===== config.mk =====
export PLATFORM = asap7
export DESIGN_NAME = fadc_frame_align_flat
export DESIGN_NICKNAME = d
export VERILOG_FILES = /design/src/rtl/fadc_frame_align_if.sv /design/src/rtl/fadc_frame_align.sv /design/src/flat_wrapper.sv
export SDC_FILE = /design/constraint.sdc
export NUM_CORES = 1
export LEC_CHECK = 0
export ABC_CLOCK_PERIOD_IN_PS = 1190
export CORE_UTILIZATION = 45
export CORNER = WC
export CTS_CLUSTER_DIAMETER = 25
export DETAILED_ROUTE_END_ITERATION = 6
export DONT_BUFFER_PORTS = 1
export SKIP_CTS_REPAIR_TIMING = 1
export SKIP_LAST_GASP = 1
export SYNTH_ARGS = -nofsm -noshare
export SYNTH_HDL_FRONTEND = slang
export SYNTH_SLANG_ARGS = --single-unit

===== constraint.sdc =====
# times in ps, capacitances in fF
create_clock -name clk100 -period 1190 [get_ports clk100]
set_input_delay 59.5 -clock clk100 [delete_from_list [all_inputs] [get_ports clk100]]
set_output_delay 59.5 -clock clk100 [all_outputs]
set_load 2 [all_outputs]

===== src/rtl/fadc_frame_align_if.sv =====
// Frame-alignment bus between the fast ADC deserializer side and the alignment controller.
// The controller takes the slave view; whatever feeds fr_in and consumes the tap/slip controls takes the master view.
interface fadc_frame_align_if;
  logic       start;
  logic [7:0] fr_in;
  logic       bitslip;
  logic       dly_ld;
  logic [4:0] dly_tap;
  logic [2:0] slip_cnt;
  logic       locked;
  logic       fail;
  logic       busy;

  modport master (
    output start, fr_in,
    input  bitslip, dly_ld, dly_tap, slip_cnt, locked, fail, busy
  );

  modport slave (
    input  start, fr_in,
    output bitslip, dly_ld, dly_tap, slip_cnt, locked, fail, busy
  );
endinterface


===== src/rtl/fadc_frame_align.sv =====
// Per-ADC frame alignment controller: walks bit-slip positions, then IDELAY taps,
// until the deserialized frame word matches FRAME_PATTERN stably; reacquires on loss of lock.
module fadc_frame_align #(
  parameter int         NUM_BITS      = 8,
  parameter logic [7:0] FRAME_PATTERN = 8'b11110000,
  parameter int         SETTLE_CYCLES = 16,
  parameter int         VERIFY_COUNT  = 64,
  parameter int         MAX_TAPS      = 32,
  parameter int         LOSS_COUNT    = 4
) (
  input logic clk100,
  input logic rst,
  fadc_frame_align_if.slave bus
);

  localparam int TAP_W    = 5;
  localparam int SLIP_W   = 3;
  localparam int SETTLE_W = $clog2(SETTLE_CYCLES + 1);
  localparam int MATCH_W  = $clog2(VERIFY_COUNT + 1);
  localparam int LOSS_W   = $clog2(LOSS_COUNT + 1);

  localparam logic [TAP_W-1:0]    LAST_TAP    = TAP_W'(MAX_TAPS - 1);
  localparam logic [SLIP_W-1:0]   LAST_SLIP   = SLIP_W'(NUM_BITS - 1);
  localparam logic [SETTLE_W-1:0] LAST_SETTLE = SETTLE_W'(SETTLE_CYCLES - 1);
  localparam logic [MATCH_W-1:0]  VERIFY_DONE = MATCH_W'(VERIFY_COUNT);
  localparam logic [LOSS_W-1:0]   LAST_LOSS   = LOSS_W'(LOSS_COUNT - 1);

  typedef enum logic [2:0] {
    IDLE,
    SETTLE,
    CHECK,
    SLIP,
    DELAY,
    LOCKED,
    FAIL
  } state_t;

  state_t              state;
  state_t              state_nx;
  logic [TAP_W-1:0]    tap_q;
  logic [TAP_W-1:0]    tap_nx;
  logic [SLIP_W-1:0]   slip_q;
  logic [SLIP_W-1:0]   slip_nx;
  logic [SETTLE_W-1:0] settle_q;
  logic [SETTLE_W-1:0] settle_nx;
  logic [MATCH_W-1:0]  match_q;
  logic [MATCH_W-1:0]  match_nx;
  logic [LOSS_W-1:0]   loss_q;
  logic [LOSS_W-1:0]   loss_nx;
  logic                dly_ld_q;
  logic                dly_ld_nx;
  logic                restart;
  logic                frame_ok;

  assign frame_ok = (bus.fr_in == FRAME_PATTERN);

  always_ff @(posedge clk100) begin
    if (rst) begin
      state    <= IDLE;
      tap_q    <= '0;
      slip_q   <= '0;
      settle_q <= '0;
      match_q  <= '0;
      loss_q   <= '0;
      dly_ld_q <= 1'b0;
    end else begin
      state    <= state_nx;
      tap_q    <= tap_nx;
      slip_q   <= slip_nx;
      settle_q <= settle_nx;
      match_q  <= match_nx;
      loss_q   <= loss_nx;
      dly_ld_q <= dly_ld_nx;
    end
  end

  // A restart (start, or lock lost) always reloads tap 0 / slip 0 and settles again.
  always_comb begin
    state_nx  = state;
    tap_nx    = tap_q;
    slip_nx   = slip_q;
    settle_nx = settle_q;
    match_nx  = match_q;
    loss_nx   = loss_q;
    dly_ld_nx = 1'b0;
    restart   = 1'b0;

    case (state)
      IDLE: begin
        if (bus.start) begin
          restart = 1'b1;
        end
      end

      SETTLE: begin
        if (settle_q == LAST_SETTLE) begin
          state_nx = CHECK;
          match_nx = '0;
        end else begin
          settle_nx = settle_q + 1'b1;
        end
      end

      // The verify count is registered, so LOCKED follows one cycle after the last match.
      CHECK: begin
        if (match_q == VERIFY_DONE) begin
          state_nx = LOCKED;
          loss_nx  = '0;
        end else if (frame_ok) begin
          match_nx = match_q + 1'b1;
        end else if (slip_q < LAST_SLIP) begin
          state_nx = SLIP;
        end else begin
          state_nx = DELAY;
        end
      end

      SLIP: begin
        slip_nx   = slip_q + 1'b1;
        settle_nx = '0;
        state_nx  = SETTLE;
      end

      DELAY: begin
        if (tap_q == LAST_TAP) begin
          state_nx = FAIL;
        end else begin
          tap_nx    = tap_q + 1'b1;
          slip_nx   = '0;
          settle_nx = '0;
          dly_ld_nx = 1'b1;
          state_nx  = SETTLE;
        end
      end

      LOCKED: begin
        if (bus.start) begin
          restart = 1'b1;
        end else if (frame_ok) begin
          loss_nx = '0;
        end else if (loss_q == LAST_LOSS) begin
          restart = 1'b1;
        end else begin
          loss_nx = loss_q + 1'b1;
        end
      end

      FAIL: begin
        if (bus.start) begin
          restart = 1'b1;
        end
      end

      default: begin
        state_nx = IDLE;
      end
    endcase

    if (restart) begin
      state_nx  = SETTLE;
      tap_nx    = '0;
      slip_nx   = '0;
      settle_nx = '0;
      dly_ld_nx = 1'b1;
    end
  end

  assign bus.bitslip  = (state == SLIP);
  assign bus.dly_ld   = dly_ld_q;
  assign bus.dly_tap  = tap_q;
  assign bus.slip_cnt = slip_q;
  assign bus.locked   = (state == LOCKED);
  assign bus.fail     = (state == FAIL);
  assign bus.busy     = !((state == IDLE) || (state == LOCKED) || (state == FAIL));

endmodule


===== src/flat_wrapper.sv =====
// flat-port wrapper written by rule: the top's interface ports become plain ports
module fadc_frame_align_flat 
#(
  parameter int         NUM_BITS      = 8,
  parameter logic [7:0] FRAME_PATTERN = 8'b11110000,
  parameter int         SETTLE_CYCLES = 16,
  parameter int         VERIFY_COUNT  = 64,
  parameter int         MAX_TAPS      = 32,
  parameter int         LOSS_COUNT    = 4
)
  (clk100, rst, bus_start, bus_fr_in, bus_bitslip, bus_dly_ld, bus_dly_tap, bus_slip_cnt, bus_locked, bus_fail, bus_busy);
  fadc_frame_align_if bus_i ();
  input logic clk100;
  input logic rst;
  input wire logic [$bits(bus_i.start)-1:0] bus_start;
  input wire logic [$bits(bus_i.fr_in)-1:0] bus_fr_in;
  output wire logic [$bits(bus_i.bitslip)-1:0] bus_bitslip;
  output wire logic [$bits(bus_i.dly_ld)-1:0] bus_dly_ld;
  output wire logic [$bits(bus_i.dly_tap)-1:0] bus_dly_tap;
  output wire logic [$bits(bus_i.slip_cnt)-1:0] bus_slip_cnt;
  output wire logic [$bits(bus_i.locked)-1:0] bus_locked;
  output wire logic [$bits(bus_i.fail)-1:0] bus_fail;
  output wire logic [$bits(bus_i.busy)-1:0] bus_busy;
  assign bus_i.start = bus_start;
  assign bus_i.fr_in = bus_fr_in;
  assign bus_bitslip = bus_i.bitslip;
  assign bus_dly_ld = bus_i.dly_ld;
  assign bus_dly_tap = bus_i.dly_tap;
  assign bus_slip_cnt = bus_i.slip_cnt;
  assign bus_locked = bus_i.locked;
  assign bus_fail = bus_i.fail;
  assign bus_busy = bus_i.busy;
  fadc_frame_align #(.NUM_BITS(NUM_BITS), .FRAME_PATTERN(FRAME_PATTERN), .SETTLE_CYCLES(SETTLE_CYCLES), .VERIFY_COUNT(VERIFY_COUNT), .MAX_TAPS(MAX_TAPS), .LOSS_COUNT(LOSS_COUNT)) u_core (.clk100(clk100), .rst(rst), .bus(bus_i));
endmodule

# After elaboration in Yosys (flattened, before gate mapping)
# Cells that the tools add are included.
[totals] output_inout_bits=13 regBits=27 wordCells=86
[op_classes] mux=29 bitwise=2 reduce_logical=18 n_addsub=5 order_cmp=1 n_eq_ne=23
[op_table] operator="two-way mux 3 bit" count=10
[op_table] operator="two-way mux 7 bit" count=3
[op_table] operator="case mux 3 bit (5 select lines)" count=1
[op_table] operator="case mux 5 bit (3 select lines)" count=1
[op_table] operator="case mux 7 bit (2 select lines)" count=1
[op_table] operator="case mux 3 bit (2 select lines)" count=2
[op_table] operator="adder 5 x 1 -> 5 bit (second input constant)" count=2
[op_table] operator="two-way mux 5 bit" count=2
[op_table] operator="== test 3 x 2 -> 1 bit (second input constant)" count=3
[op_table] operator="== test 3 bit (second input constant)" count=3
[op_table] operator="AND reduction 3 bit" count=3
[op_table] operator="== test 8 bit (second input constant)" count=1
[op_table] operator="two-way mux 1 bit" count=8
[op_table] operator="inequality test 2 x 1 -> 1 bit (second input constant)" count=4
[op_table] operator="inequality test 2 bit (second input constant)" count=4
[op_table] operator="AND reduction 4 bit" count=2
[op_table] operator="adder 7 x 1 -> 7 bit (second input constant)" count=1
[op_table] operator="== test 7 bit (second input constant)" count=1
[op_table] operator="adder 3 x 1 -> 3 bit (second input constant)" count=2
[op_table] operator="nonzero test 2 bit" count=3
[op_table] operator="== test 5 x 4 -> 1 bit (second input constant)" count=1
[op_table] operator="== test 5 bit (second input constant)" count=1
[op_table] operator="inequality test 4 x 3 -> 1 bit (second input constant)" count=1
[op_table] operator="AND reduction 2 bit" count=2
[op_table] operator="other kinds (13)" count=16

# Longest topological paths before layout
# Gate-level depths: netlist (run 1).
[logic_depth] word_depth=7 ltp_mapped=8

# Worst setup path before layout (run 1)
# OpenSTA, ideal clock, no wires.
[synth_timing] kind="reg-to-reg" start="register u_core.settle_q[1]" end="register u_core.state[2]" setup_ps=7.9 path_slack_ps=749.5 period_less_slack_ps=440.5 stages_incl_launch_ff=7 arrival_time_ps=432.6 cell_sequence="DFFHQNx1 -> OR4x1 -> OA211x2 -> OR3x1 -> OR4x1 -> OA211x2 -> BUFx6f"
[synth_between] elab_chain_len=3
[synth_rtl] item="start, declared" line_no="fadc_frame_align.sv:44" rtl="logic [SETTLE_W-1:0] settle_q;"
[synth_rtl] item="start signal, assigned" line_no="fadc_frame_align.sv:70" rtl="settle_q <= settle_nx;"
[synth_rtl] item="== test 5 x 4 -> 1 bit" line_no="fadc_frame_align.sv:96" rtl="if (settle_q == LAST_SETTLE) begin"
[synth_rtl] item="inequality test 2 x 1 -> 1 bit (no line)"
[synth_rtl] item="AND reduction 3 bit (no line)"
[synth_rtl] item="end signal, assigned" line_no="fadc_frame_align.sv:67" rtl="state <= state_nx;"
[synth_rtl] item="end, declared" line_no="fadc_frame_align.sv:38" rtl="state_t state;"
# Every way passes these cells.
# A chain may end at the register's enable or synchronous reset.

# Worst setup path in the final report (run 1)
[layout_timing] start="register u_core.state[2]" end="register u_core.tap_q[4], in the netlist u_core.bus.dly_tap[4]"
[layout_between] elab_cells_between_ends=8
[layout_rtl] item="== test 3 bit"
[layout_rtl] item="net bus_locked" line_no="flat_wrapper.sv:21" rtl="output wire logic [$bits(bus_i.locked)-1:0] bus_locked;"
[layout_rtl] item="case mux 1 bit (2 select lines)" line_no="fadc_frame_align.sv:88" rtl="case (state)"
[layout_rtl] item="OR reduction 2 bit (no line)"
[layout_rtl] item="end signal, assigned" line_no="fadc_frame_align.sv:68" rtl="tap_q <= tap_nx;"
[layout_rtl] item="end, declared" line_no="fadc_frame_align.sv:40" rtl="logic [TAP_W-1:0] tap_q;"
# The timed path passes the listed nets, and every way through them passes these cells.

==> results.toml, run 1 <==
[status]
status = "finished clean"

[power_and_ir_drop]
power_density_nw_per_um2 = 2500
finalPower_mw = 0.0615
ir_drop_uv = 651
p_leak_nw = 297

[logic_synthesis]
synthMostInstantiatedCell = "DFFHQNx1"
syn_inst = 193
ys_seq_elements = 27
yosysWarnings = 1
synth_area_leader_cell = "DFFHQNx1"
synthArstFlopShare_pct = 0
ys_types = 32
ys_seq_area_share_pct = 32.7
synth_ff_type = "DFFHQNx1"
synth_top_area_share_pct = 32.7
netlist_top_cells_area = "DFFHQNx1, OR3x1, AND3x1"
synth_area_per_cell_um2 = 0.125
syn_area_um2 = 24.1
mappedNetlistNets = 204
synthTopCellsByCount = "DFFHQNx1, INVx1, OR3x1"

[grt]
first_global_vias = 1532
gr-total-overflow = 0
grt_pass1_wl_um = 698
gr-usage-all-layers_pct = 6.14
grt_max_degree = 15

[sta]
fin_worst_skew_ps = 8.38
timing.fmax_mhz = 2100
fin_ws_ps = 714
report.final.slew_viol_count = 0
period_share_pct = 40.0
rsz0062_at_grt = "false"
finalHoldViolations = 0
worst_pin_slew_ps = 128
slew_headroom_pct = 59.9
period_needed_ps = 476
setup_viol = 0
finalSetupTns_ps = 0

[placed_design]
post_dp_cell_area_um2 = 24.1
dp_hpwl_um = 332
port_buffers = 0
post-place-ws_ps = 724
gp_congestion = 0.537

[cts]
root_buffer = "BUFx2"
cts_htree_levels = 1
worstSkewPairLatency_ps = 78
cts.clk_slew.worst_paths_ps = 74
cts_tree = "built"
cts_sinks = 27
clockBufferDepth = 2
cts-buffers-inserted = 3

[worst_setup_path]
cp-start-kind = "register"
cp.required_ps = 1270
critPathArrivalTime_ps = 555
critPathKind = "register to register"
end_kind = "register"
path_max_fanout = 9

[finish]
drive_above_1_share_pct = 27.7
nets = 200
area_growth_pct = 2.06
antenna_cells = 0
fin_area_um2 = 24.6

[route]
m2_length_um = 185
wl_m3_um = 195
first_pass_iters = 4
ant_nets = 0
drt_iter0_drc = 25
wl_m4_um = 47
vias = 1662
via_per_inst = 6.93
totalWireLength_um = 436
wl_per_cell_um = 1.82
drc = 0
maxUsedRoutingLayer = "M5"

[floorplan]
start_util_pct = 47.1
row_count = 26
fp.dieH_um = 9.32
die_area_um2 = 86.8
ios = 24
die_x_um = 9.32
coreArea_um2 = 51.2

[job]
drv_cap = 0

[min_path]
min_path_type = "primary input to register"
## worst paths after layout
kind / from / to / slack (ps) / cells past startpoint
setup / recovery: u_core.state[2]$_SDFFE_PP0P_ / u_core.bus.dly_tap[4]$_SDFFE_PP0P_ / 714 / 5
hold / removal: rst / u_core.bus.slip_cnt[2]$_SDFFE_PP0P_ / 16 / 2
setup reg to reg: u_core.state[2]$_SDFFE_PP0P_ / u_core.bus.dly_tap[4]$_SDFFE_PP0P_ / 714 / 5
hold reg to reg: u_core.settle_q[4]$_SDFFE_PP0P_ / u_core.settle_q[4]$_SDFFE_PP0P_ / 81 / 1
## cells in the final DEF (no fill, tap or decap), types with 2 or more instances in the layout
cell type | Yosys | routed
AND2x2 | 12 | 12
OA21x2 | 12 | 12
AOI211x1 | 3 | 3
DFFHQNx1 | 27 | 27
OR4x1 | 7 | 7
INVx1 | 23 | 23
AND3x1 | 15 | 15
OAI21x1 | 5 | 5
OR5x1 | 4 | 4
OA211x2 | 7 | 7
OR3x1 | 19 | 19
OR2x2 | 2 | 2
BUFx2 | 3 | 7
NAND2x1 | 9 | 9
XNOR2x2 | 4 | 4
NOR2x1 | 9 | 9
AO21x1 | 4 | 4
INVx2 | 2 | 2
OA31x2 | 2 | 2
AOI21x1 | 7 | 7
## where the power goes
group | total [mW] | internal (mW) | switching (mW)
Combinational | 0.0259 | 0.0117 | 0.0140
Sequential | 0.0264 | 0.0239 | 0.00245
Clock | 0.00916 | 0.00268 | 0.00648
Total | 0.0615 | 0.0383 | 0.0230
## flip-flops by register name, summed over array words and instances, names as in the netlist
name / cells
u_core.bus.dly_ld: 1
u_core.bus.dly_tap: 5
u_core.bus.slip_cnt: 3
u_core.loss_q: 3
u_core.match_q: 7
u_core.settle_q: 5
u_core.state: 3
## worst max-delay path: stages (launching register included)
cell and delay, ps:
DFFHQNx1 116, INVx1 61, AND3x1 98, AND4x2 91
OR3x1 74, NOR2x1 35
## through the flow
step / utilization (%) / std cells / hold WS (ps)
CTS: 47.6 / 237 / -46.2
global placement: 47.1 / 233 / 51.8
global route: 48.1 / 240 / 14.5
detailed placement: 47.1 / 233 / 52.7
finish: 48.1 / 240 / 15.7
floorplan: - / 193 / 76.7
## cell families after synthesis
family	synth area share, %
AO/OA/AOI/OAI	20.3
AND/OR/NAND/NOR	32.7
XOR/XNOR	3.33
flip-flops	32.7
buffers and inverters	11.0
## layout make-up
cell class,instances,area (um^2)
clock buffer,4,0.292
inverter,25,1.12
fill,261,26.6
timing repair buffer,3,0.219
sequential,27,7.87
tap,52,1.52
multi-input combinational,129,13.6
## routing by layer
layer  GRT usage [%]  up-vias
M7                 0        -
M6                 0        0
M5              1.37        0
M4              2.48       11
M3              11.7      101
M2              14.4      893
M1                 -      657
(Power assumes the default switching activity.)
==> run 2: changes to the inputs <==
--- a/config.mk
+++ b/config.mk
@@ -5,7 +5,7 @@
 export SDC_FILE = /design/constraint.sdc
 export NUM_CORES = 1
 export LEC_CHECK = 0
-export ABC_CLOCK_PERIOD_IN_PS = 1190
+export ABC_CLOCK_PERIOD_IN_PS = 463
 export CORE_UTILIZATION = 45
 export CORNER = WC
 export CTS_CLUSTER_DIAMETER = 25
==> constraint.sdc (replaced) <==
# times in ps, capacitances in fF
create_clock -name clk100 -period 463 [get_ports clk100]
set_input_delay 23.15 -clock clk100 [delete_from_list [all_inputs] [get_ports clk100]]
set_output_delay 23.15 -clock clk100 [all_outputs]
set_load 2 [all_outputs]
==> results.toml, run 2 (synthesis results as in run 1) <==
[finish]
antenna_cells = 0
final-seq-area_um2 = 7.87
mostFrequentLayoutCells = "DFFHQNx1, INVx1, OR3x1, AND3x1, BUFx2"
largest_reg_flops = 7
top_register = "u_core.match_q"
drive_above_1_share_pct = 30.3
layout.cells.most_common = "DFFHQNx1"
area_growth_pct = 4.72
nFillCells = 287
multiInputGateArea_um2 = 13.6
nets = 207

[floorplan]
fp.dieH_um = 9.32
die_x_um = 9.32
ios = 24
row_count = 26
coreArea_um2 = 51.2
die_area_um2 = 86.8
start_util_pct = 47.1

[grt]
grt_max_degree = 16
first_global_vias = 1529
gr-total-overflow = 0
gr-usage-all-layers_pct = 6.25
grt_pass1_wl_um = 714

[sta]
fin_worst_skew_ps = 7.66
period_share_pct = 96.8
timing.fmax_mhz = 2230
worst_pin_slew_ps = 126
finalSetupTns_ps = 0
period_needed_ps = 448
report.final.slew_viol_count = 0
slew_headroom_pct = 60.7
rsz0062_at_grt = "false"
finalHoldViolations = 0
setup_viol = 0

[power_and_ir_drop]
power_density_nw_per_um2 = 6510
ir_drop_uv = 1930
p_leak_nw = 310
finalPower_mw = 0.164

[route]
totalWireLength_um = 432
ant_nets = 0
via_per_inst = 6.70
wl_per_cell_um = 1.75
drc = 0
vias = 1654
first_pass_iters = 2
drt_iter0_drc = 19

[worst_setup_path]
startpoint = "u_core.settle_q[1]$_SDFFE_PP0P_"
r2r_setup_slack_ps = 15
cp.required_ps = 520
cp-start-kind = "register"
critPathKind = "register to register"
critPathArrivalTime_ps = 505
reg2reg_to = "u_core.match_q[1]$_SDFFE_PP0P_"
path_max_fanout = 5
r2r-start = "u_core.settle_q[1]$_SDFFE_PP0P_"
crit_end = "u_core.match_q[1]$_SDFFE_PP0P_"
reg2reg_depth = 5
end_kind = "register"

[cts]
cts_htree_levels = 1
root_buffer = "BUFx2"
clockBufferDepth = 2
cts_sinks = 27
cts-buffers-inserted = 3
worstSkewPairLatency_ps = 77
cts_tree = "built"
cts.clk_slew.worst_paths_ps = 72

[min_path]
min_path_type = "primary input to register"

[status]
status = "finished clean"

[placed_design]
dp_hpwl_um = 334
port_buffers = 0
gp_congestion = 0.549

[job]
drv_cap = 0
[run 2: changes by cell type in the layout (fill, tap and decap cells not counted), sizes merged]
cell,delta
BUF,+7
[run 2: how the worst min path moves through the flow]
stage	slack, ps	end	depth (start not counted)	from
4_1_cts	-82	u_core.loss_q[0]$_SDFFE_PP0P_	1	rst
3_5_place_dp	16	u_core.loss_q[0]$_SDFFE_PP0P_	1	rst
2_1_floorplan	49	u_core.loss_q[0]$_SDFFE_PP0P_	2	rst
3_3_place_gp	16	u_core.match_q[1]$_SDFFE_PP0P_	1	rst
6_report	6	u_core.bus.dly_tap[2]$_SDFFE_PP0P_	3	bus_start
5_1_grt	4	u_core.bus.dly_tap[2]$_SDFFE_PP0P_	3	bus_start
[run 2: report_power, final]
| part | total, mW | internal (mW) | switching, mW |
|---|---|---|---|
| logic | 0.0692 | 0.0313 | 0.0376 |
| registers | 0.0661 | 0.0614 | 0.00467 |
| clock network | 0.0289 | 0.0124 | 0.0164 |
| total | 0.164 | 0.105 | 0.0587 |
[run 2: worst max-delay path, stage by stage, from the launching register on]
cell and delay, ps:
DFFHQNx1 118, OR4x1 76, OR5x2 91, OA31x2 58, OR4x1 65, AOI21x1 19
[run 2: metal layers]
layer	share of wire [%]	track usage, %	wire length (um)
M6	0	0	0
M5	1.6	1.03	7
M2	45	15.5	193
M7	0	0	0
M4	9.7	2.30	42
M3	44	11.7	189
[run 2: through the flow]
| step | utilization [%] | instance area [um^2] | hold WS [ps] | instances | setup slack, ps |
|---|---|---|---|---|---|
| after global placement | 47.8 | 24.5 | 15.6 | 238 | 32.1 |
| after floorplan | - | 24.1 | 49.4 | 193 | 22.5 |
| after global routing | 49.3 | 25.2 | 4.27 | 247 | 2.38 |
| after detailed placement | 47.8 | 24.5 | 15.8 | 238 | 27.5 |
| final | 49.3 | 25.2 | 6.12 | 247 | 15.0 |
| after CTS | 48.6 | 24.9 | -82.3 | 242 | 14.4 |
[run 2: layout make-up]
type	instances	share of cell area [%]
inverter	25	4.45
sequential	27	31.2
clock buffer	4	1.68
timing repair buffer	10	2.89
tap	52	6.01
multi-input combinational	129	53.8
==> run 3: changes to the inputs <==
--- a/config.mk
+++ b/config.mk
@@ -11,6 +11,7 @@
 export CTS_CLUSTER_DIAMETER = 25
 export DETAILED_ROUTE_END_ITERATION = 6
 export DONT_BUFFER_PORTS = 1
+export HOLD_SLACK_MARGIN = 8.0
 export SKIP_CTS_REPAIR_TIMING = 1
 export SKIP_LAST_GASP = 1
 export SYNTH_ARGS = -nofsm -noshare
==> results.toml, run 3 (synthesis results as in run 1) <==
[sta]
timing.hold.ws_ps = 14.3
finalSetupTns_ps = 0
fin_ws_ps = 14.8
rsz0062_at_grt = "false"
fin_worst_skew_ps = 7.76
setup_viol = 0
timing.fmax_mhz = 2230
worst_pin_slew_ps = 125
period_needed_ps = 448
period_share_pct = 96.8
finalHoldViolations = 0
slew_headroom_pct = 60.8
report.final.slew_viol_count = 0

[route]
drc = 0
first_pass_iters = 2
wl_m3_um = 188
drt_iter0_drc = 26
ant_nets = 0
wl_m4_um = 39
m2_length_um = 193
totalWireLength_um = 430
vias = 1653
wl_per_cell_um = 1.74
via_per_inst = 6.69

[placed_design]
post-place-ws_ps = 27.5
port_buffers = 0
dp_hpwl_um = 334
gp_congestion = 0.549

[finish]
nFillCells = 287
final-seq-area_um2 = 7.87
nets = 207
layout.cells.most_common = "DFFHQNx1"
drive_above_1_share_pct = 30.3
antenna_cells = 0
largest_reg_flops = 7
final_util_pct = 49.3
area_growth_pct = 4.72
multiInputGateArea_um2 = 13.6
top_register = "u_core.match_q"
mostFrequentLayoutCells = "DFFHQNx1, INVx1, OR3x1, AND3x1, BUFx2"

[grt]
grt_max_degree = 16
gr-usage-all-layers_pct = 6.25
gr-total-overflow = 0
grt_pass1_wl_um = 714
first_global_vias = 1529

[worst_setup_path]
critPathArrivalTime_ps = 504
critPathKind = "register to register"
end_kind = "register"
startpoint = "u_core.settle_q[1]$_SDFFE_PP0P_"
path_max_fanout = 5
cp.required_ps = 519
r2r-start = "u_core.settle_q[1]$_SDFFE_PP0P_"
cp-start-kind = "register"

[floorplan]
die_area_um2 = 86.8
fp.dieH_um = 9.32
ios = 24
start_util_pct = 47.1
die_x_um = 9.32
coreArea_um2 = 51.2
row_count = 26

[job]
drv_cap = 0

[cts]
cts-buffers-inserted = 3
cts_tree = "built"
clockBufferDepth = 2
root_buffer = "BUFx2"
cts.clk_slew.worst_paths_ps = 72
cts_sinks = 27
cts_htree_levels = 1
worstSkewPairLatency_ps = 77

[power_and_ir_drop]
power_density_nw_per_um2 = 6500
ir_drop_uv = 1920
p_leak_nw = 310
finalPower_mw = 0.164

[min_path]
min_path_type = "primary input to register"
hold_start = "rst"

[status]
status = "finished clean"
[run 3: cell counts in the layout (fill, tap and decap cells not counted)]
Identical to the previous run, type by type.
[run 3: final timing paths]
check                           slack (ps)  cells after the start                               to
worst max-delay path                    15                      5   u_core.match_q[1]$_SDFFE_PP0P_
worst min register to register          79                      1  u_core.settle_q[4]$_SDFFE_PP0P_
worst min-delay path                    14                      4     u_core.state[0]$_SDFFE_PP0P_
worst max register to register          15                      5   u_core.match_q[1]$_SDFFE_PP0P_
[run 3: cell type report]
| class | count | share of cell area (%) |
|---|---|---|
| clock buffers | 4 | 1.68 |
| well taps | 52 | 6.01 |
| inverters | 25 | 4.45 |
| flip-flops and latches | 27 | 31.2 |
| multi-input cells | 129 | 53.8 |
| repair buffers | 10 | 2.89 |
[run 3: layer usage]
metal	part of all wire, %	track usage (%)
M5	1.9	1.03
M6	0	0
M7	0	0
M3	44	11.7
M2	45	15.5
M4	9.1	2.30
[run 3: worst max-delay path, stage by stage (launching register included)]
cell and delay [ps]:
DFFHQNx1 118, OR4x1 76, OR5x2 91, OA31x2 58, OR4x1 65, AOI21x1 19
[run 3: power breakdown]
part	switching [mW]	internal [mW]	leakage, nW
combinational	0.0376	0.0313	234
sequential	0.00467	0.0614	68.7
clock	0.0164	0.0124	7.07
[run 3: through the flow]
step / instance area, um^2 / cells
after floorplan: 24.1 / 193
after global placement: 24.5 / 238
after detailed placement: 24.5 / 238
after CTS: 24.9 / 242
after global routing: 25.2 / 247
final: 25.2 / 247
